File: config.mk
export PLATFORM = ihp-sg13g2
export DESIGN_NAME = dpm_qshift_slice
export DESIGN_NICKNAME = d
export VERILOG_FILES = /design/src/rtl/dpm_qshift_slice.sv
export SDC_FILE = /design/constraint.sdc
export NUM_CORES = 1
export LEC_CHECK = 0
export ABC_AREA = 1
export BUFFER_PORTS_ARGS = -buffer_cell sg13g2_buf_2
export CORE_ASPECT_RATIO = 1.25
export CORE_MARGIN = 24
export CORE_UTILIZATION = 45
export CTS_BUF_LIST = sg13g2_buf_4 sg13g2_buf_8 sg13g2_buf_16
export DETAILED_ROUTE_END_ITERATION = 6
export PLACE_DENSITY = 0.72
export SYNTH_ARGS = -nofsm -noshare
export SYNTH_HDL_FRONTEND = slang
export SYNTH_SLANG_ARGS = --single-unit
File: constraint.sdc
create_clock -name clk -period 1.6 [get_ports clk]
set_input_delay 0.08 -clock clk [delete_from_list [all_inputs] [get_ports clk]]
set_output_delay 0.08 -clock clk [all_outputs]
set_load 0.1 [all_outputs]
File: src/rtl/dpm_qshift_slice.sv
// rtl/dpm_qshift_slice.sv - Datapath Q register with Q_SIO shift pads and MUL/DIV step counter
module dpm_qshift_slice #(
    parameter int QW = 32,
    parameter int SW = 5
) (
    input  logic          clk,
    input  logic          reset_h,
    input  logic [1:0]    q_op_h,
    input  logic [1:0]    dsize_h,
    input  logic [QW-1:0] q_d_h,
    input  logic          step_load_h,
    input  logic [SW-1:0] step_cnt_h,
    input  logic          q_sio0_in_l,
    input  logic          q_sio7_in_l,
    input  logic          q_sio15_in_l,
    input  logic          q_sio31_in_l,
    output logic          q_sio0_out_l,
    output logic          q_sio7_out_l,
    output logic          q_sio15_out_l,
    output logic          q_sio31_out_l,
    output logic [QW-1:0] q_h,
    output logic          step_zero_h,
    output logic          step_busy_h
);

    localparam logic [1:0] OP_HOLD = 2'b00;
    localparam logic [1:0] OP_LOAD = 2'b01;
    localparam logic [1:0] OP_SHL  = 2'b10;
    localparam logic [1:0] OP_SHR  = 2'b11;

    logic [QW-1:0] q_q, q_d;
    logic [SW-1:0] cnt_q, cnt_d;

    logic [QW-1:0] mask;
    logic [QW-1:0] msb_bit;
    logic          sin_msb;
    logic          q_msb;
    logic [QW-1:0] shl_v;
    logic [QW-1:0] shr_v;

    // Active field is Q[m:0]; bits above m pass through untouched.
    always_comb begin
        mask    = {QW{1'b1}};
        sin_msb = ~q_sio31_in_l;
        q_msb   = q_q[31];
        case (dsize_h)
            2'b00: begin
                mask    = QW'(32'h0000_00FF);
                sin_msb = ~q_sio7_in_l;
                q_msb   = q_q[7];
            end
            2'b01: begin
                mask    = QW'(32'h0000_FFFF);
                sin_msb = ~q_sio15_in_l;
                q_msb   = q_q[15];
            end
            default: ;
        endcase
        msb_bit = mask ^ (mask >> 1);
        shl_v   = (((q_q << 1) | {{(QW-1){1'b0}}, ~q_sio0_in_l}) & mask) | (q_q & ~mask);
        shr_v   = ((q_q & mask) >> 1) | (sin_msb ? msb_bit : {QW{1'b0}}) | (q_q & ~mask);
    end

    always_comb begin
        q_d = q_q;
        case (q_op_h)
            OP_HOLD: q_d = q_q;
            OP_LOAD: q_d = q_d_h;
            OP_SHL:  q_d = shl_v;
            OP_SHR:  q_d = shr_v;
            default: q_d = q_q;
        endcase

        cnt_d = cnt_q;
        if (step_load_h) begin
            cnt_d = step_cnt_h;
        end else if (q_op_h[1] && (cnt_q != {SW{1'b0}})) begin
            cnt_d = cnt_q - SW'(1);
        end
    end

    // Open-drain pads: at most one is driven, and only while out of reset.
    always_comb begin
        q_sio0_out_l  = 1'b1;
        q_sio7_out_l  = 1'b1;
        q_sio15_out_l = 1'b1;
        q_sio31_out_l = 1'b1;
        if (!reset_h) begin
            if (q_op_h == OP_SHL) begin
                case (dsize_h)
                    2'b00:   q_sio7_out_l  = ~q_msb;
                    2'b01:   q_sio15_out_l = ~q_msb;
                    default: q_sio31_out_l = ~q_msb;
                endcase
            end else if (q_op_h == OP_SHR) begin
                q_sio0_out_l = ~q_q[0];
            end
        end
    end

    always_ff @(posedge clk) begin
        if (reset_h) begin
            q_q   <= {QW{1'b0}};
            cnt_q <= {SW{1'b0}};
        end else begin
            q_q   <= q_d;
            cnt_q <= cnt_d;
        end
    end

    assign q_h         = q_q;
    assign step_zero_h = (cnt_q == {SW{1'b0}});
    assign step_busy_h = (cnt_q != {SW{1'b0}});

endmodule

Yosys cells after proc, flatten, opt, wreduce, memory -nomap -nowiden:

Cells that the tools add are included.

* register bits after elaboration: 37
* bits of input ports: 48

* reductions and logical operators: 7
* muxes and demuxes: 19
* equal/unequal tests: 4
* add/sub/neg operators: 1
* bitwise logic cells: 15

Operators with widths (number)
* $and 32x32->32: 3
* $pmux 32 s3: 1
* $or 32x32->32: 2
* $pmux 32 s2: 1
* $mux 32: 1
* $not 32->32: 1
* $or 31x32->32: 1
* $or 32x1->32: 1
* $xor 32x31->32: 1
* $mux 1: 12
* $mux 5: 2
* $not 1->1: 6
* $logic_not 5->1: 1
* $reduce_bool 5->1: 1
* $sub 5x1->5 const B: 1
* $eq 2x1->1 const B: 2
* $eq 2x2->1 const B: 2
* $logic_not 2->1: 2
* $pmux 1 s2: 2
* $reduce_bool 2->1: 1
* $reduce_or 2->1: 1
* $logic_and 1x1->1: 1

Longest topological paths before layout:

* depth in word-level cells: 7
* depth in mapped cells: 8
* mapped depth without buffers: 8

Least setup slack after synthesis:

OpenSTA, ideal clock, no wires.

* path kind: reg-to-output
* start: register cnt_q[0]
* end: output port step_zero_h
* stages on the path, launching flop included: 4
* buffers on the path: 0
* data required time: 1.520 ns
* arrival time: 1.995 ns
* path slack: -0.475 ns
* path through: dfrbpq_1 > nor2_2 > nand4_1 > inv_1

* word-level cells in the longest chain between the ends: 1

RTL lines
* start, declared: RTL line 32 `logic [SW-1:0] cnt_q, cnt_d;`
* start signal, assigned: RTL line 104 `cnt_q <= {SW{1'b0}};`
* start signal, assigned: RTL line 107 `cnt_q <= cnt_d;`
* $logic_not 5->1: RTL line 112 `assign step_zero_h = (cnt_q == {SW{1'b0}});`
* end, declared: RTL line 22 `output logic step_zero_h,`

Every way passes these cells.

Final worst setup path:

* start: register cnt_q[0]
* end: output port step_busy_h

* word-level cells in the longest chain between the ends: 1

RTL lines
* $reduce_bool 5->1: RTL line 113 `assign step_busy_h = (cnt_q != {SW{1'b0}});`
* end, declared: RTL line 23 `output logic step_busy_h`

Every way passes these cells.

==> run metrics <==
CTS tree=built; actual slew at the worst max-slew pin=287 ps; worst r2r src=cnt_q[0]; Site Rows=28; design area=5490 um^2; drt pass-1 iters=4; Clock Pin Slew Worst Setup and Hold Paths=40 ps; CP Class=reg -> out; Final min period=1190 ps; ANT nets after route=0; Hold Buf Count CTS=0; sequential area share after synthesis=41.6%; Clock Path Buffers=2; layout cell share with drive strength beyond 1=24.4%; Tot Pwr=0.00233 W; Metal3 wire len=4880 um; Max-Cap Viols=0; drt wl/cell=24.4 um; Final period util=74.2%; DRC=0; Power Density=424 nW/um^2; RSZ-0062 raised after global routing=false; Layout fillers=581; # resized after CTS=0; DRT Metal2 WL=6130 um; DRT iter0 DRCs=235; commonest cells after routing, fill and taps aside=87 x buf_2, 68 x nand2_1, 40 x a21oi_1, 37 x tiehi; relative slew slack=88.6%; status=complete, no violations; final setup vio count=0; number of setup buffers added after CTS=0; Fin. Hold Viols=0; ant diodes=0; Vias/cell=5.54; Final Non-Filler Cells=463; Data required, critical path=1520 ps; max incr delay on CP=290 ps; final hold slack=39.8 ps; full die area=21500 um^2; FMAX=842 MHz; worst skew pair latency=230 ps; Startpoint Class=flip-flop; Total GRT Usage=7.53%; slowest CP cell=nand4_1; Post-Route Skew=1.85 ps; Cells after DPL=451; CP max FO=4; vias in the first global route=2705; critical path startpoint=cnt_q[0]; Worst EP arrival=1110 ps; max-fanout violation count=0; synthesized instance count=324; Placement Cell Area=5340 um^2; crit path cell chain=nor2_2, nand4_1, buf_2; initial core utilization=46.9%; H-Tree Depth=3; I/O pin cnt=86; PortBufs=85; # Taps=0; first-pass GRT wire length=17700 um; mapped cell area=4360 um^2; CP Capture Type=output port; Chip Height=158 um; total grt overflow=0; post-synth cell types=25; antenna violations before repair=0; Metal4 WL=308 um; GPL Wtd Cong=0.502; die width=136 um; #FFs+latches synth=37; Post-Syn Area per Cell=13.5 um^2; Core Area=9300 um^2; pin count of the biggest net entering global routing=9; post-DP HPWL=9360 um; beginning of the worst hold path=q_d_h[11]; most common cell after layout, fill and taps aside=buf_2; post-layout util=59.0%; worst vdd ir=0.00564 V; detailed-route via count=2565; final WL=11300 um; Slew Viols, Final=0; clk root buf=buf_4; Layout area overhead=25.8%; synth warn=1; nets=510; HP Class=in -> reg; total CTS buffers=9; clk sinks=37; static leakage=251 nW
[per-stage QoR]
| step | setup WS [ps] | TNS, ps |
|---|---|---|
| 2_1_floorplan | -208 | -925 |
| 3_3_place_gp | 341 | 0 |
| 3_5_place_dp | 350 | 0 |
| 4_1_cts | 397 | 0 |
| 5_1_grt | 328 | 0 |
| 6_report | 412 | 0 |
[flip-flops by register name (all words and copies together), names as in the netlist]
signal and cells:
cnt_q 5, q_h 32
[power breakdown]
group	switching [W]	internal [W]
logic	0.000390	0.000138
registers	0.0000391	0.00133
clock network	0.000220	0.000211
total	0.000649	0.00168
[critical path, delay by kind of cell, from the launching register on]
kind	cells	cell delay, ps
simple gates	2	390
buf+inv	1	280
flops	1	200
[logic make-up (layout without fill, tap and decap cells)]
| logic type | after synthesis | after routing | share of synthesized area (%) |
|---|---|---|---|
| other | 1 | 37 | 0.166 |
| XOR/XNOR | 2 | 2 | 0.666 |
| buffers and inverters | 54 | 157 | 10.2 |
| flip-flops | 37 | 37 | 41.6 |
| AND/OR/NAND/NOR | 137 | 137 | 25.3 |
| AO/OA/AOI/OAI | 93 | 93 | 22.1 |
[cell usage after synthesis, drive strengths merged]
library cell / count / share of area (%)
a21o: 1 / 0.29
a21oi: 40 / 8.3
a221oi: 20 / 6.7
a22oi: 4 / 0.99
buf: 18 / 5.5
dfrbpq: 37 / 42
inv: 36 / 4.7
nand2: 73 / 13
nand2b: 1 / 0.21
nand3: 14 / 2.9
nand4: 2 / 0.50
nor2: 28 / 5.2
nor2b: 6 / 1.2
nor3: 12 / 2.5
nor4: 1 / 0.25
o21ai: 28 / 5.8
tiehi: 1 / 0.17
xnor2: 2 / 0.67
[final timing paths]
| check | endpoint | slack, ps | cells after the start |
|---|---|---|---|
| max | step_busy_h | 410 | 3 |
| min | q_h[11] | 40 | 3 |
| max reg2reg | cnt_q[1] | 500 | 6 |
| min reg2reg | cnt_q[4] | 310 | 2 |
[layout make-up]
type | instances | area, um^2 | area share, %
multi-input combinational | 232 | 2100 | 38.2
sequential | 37 | 1820 | 33.1
timing repair buffer | 109 | 949 | 17.3
tie | 37 | 269 | 4.89
inverter | 36 | 210 | 3.83
clock buffer | 9 | 131 | 2.38
clock inverter | 3 | 16.3 | 0.298
[routing by layer]
metal,GRT usage [%],vias to the layer above,share of wire [%]
Metal1,-,1364,-
Metal4,0,0,2.7
Metal2,19.9,1139,54
Metal5,0,-,0
Metal3,11.2,62,43
(Power assumes the default switching activity.)
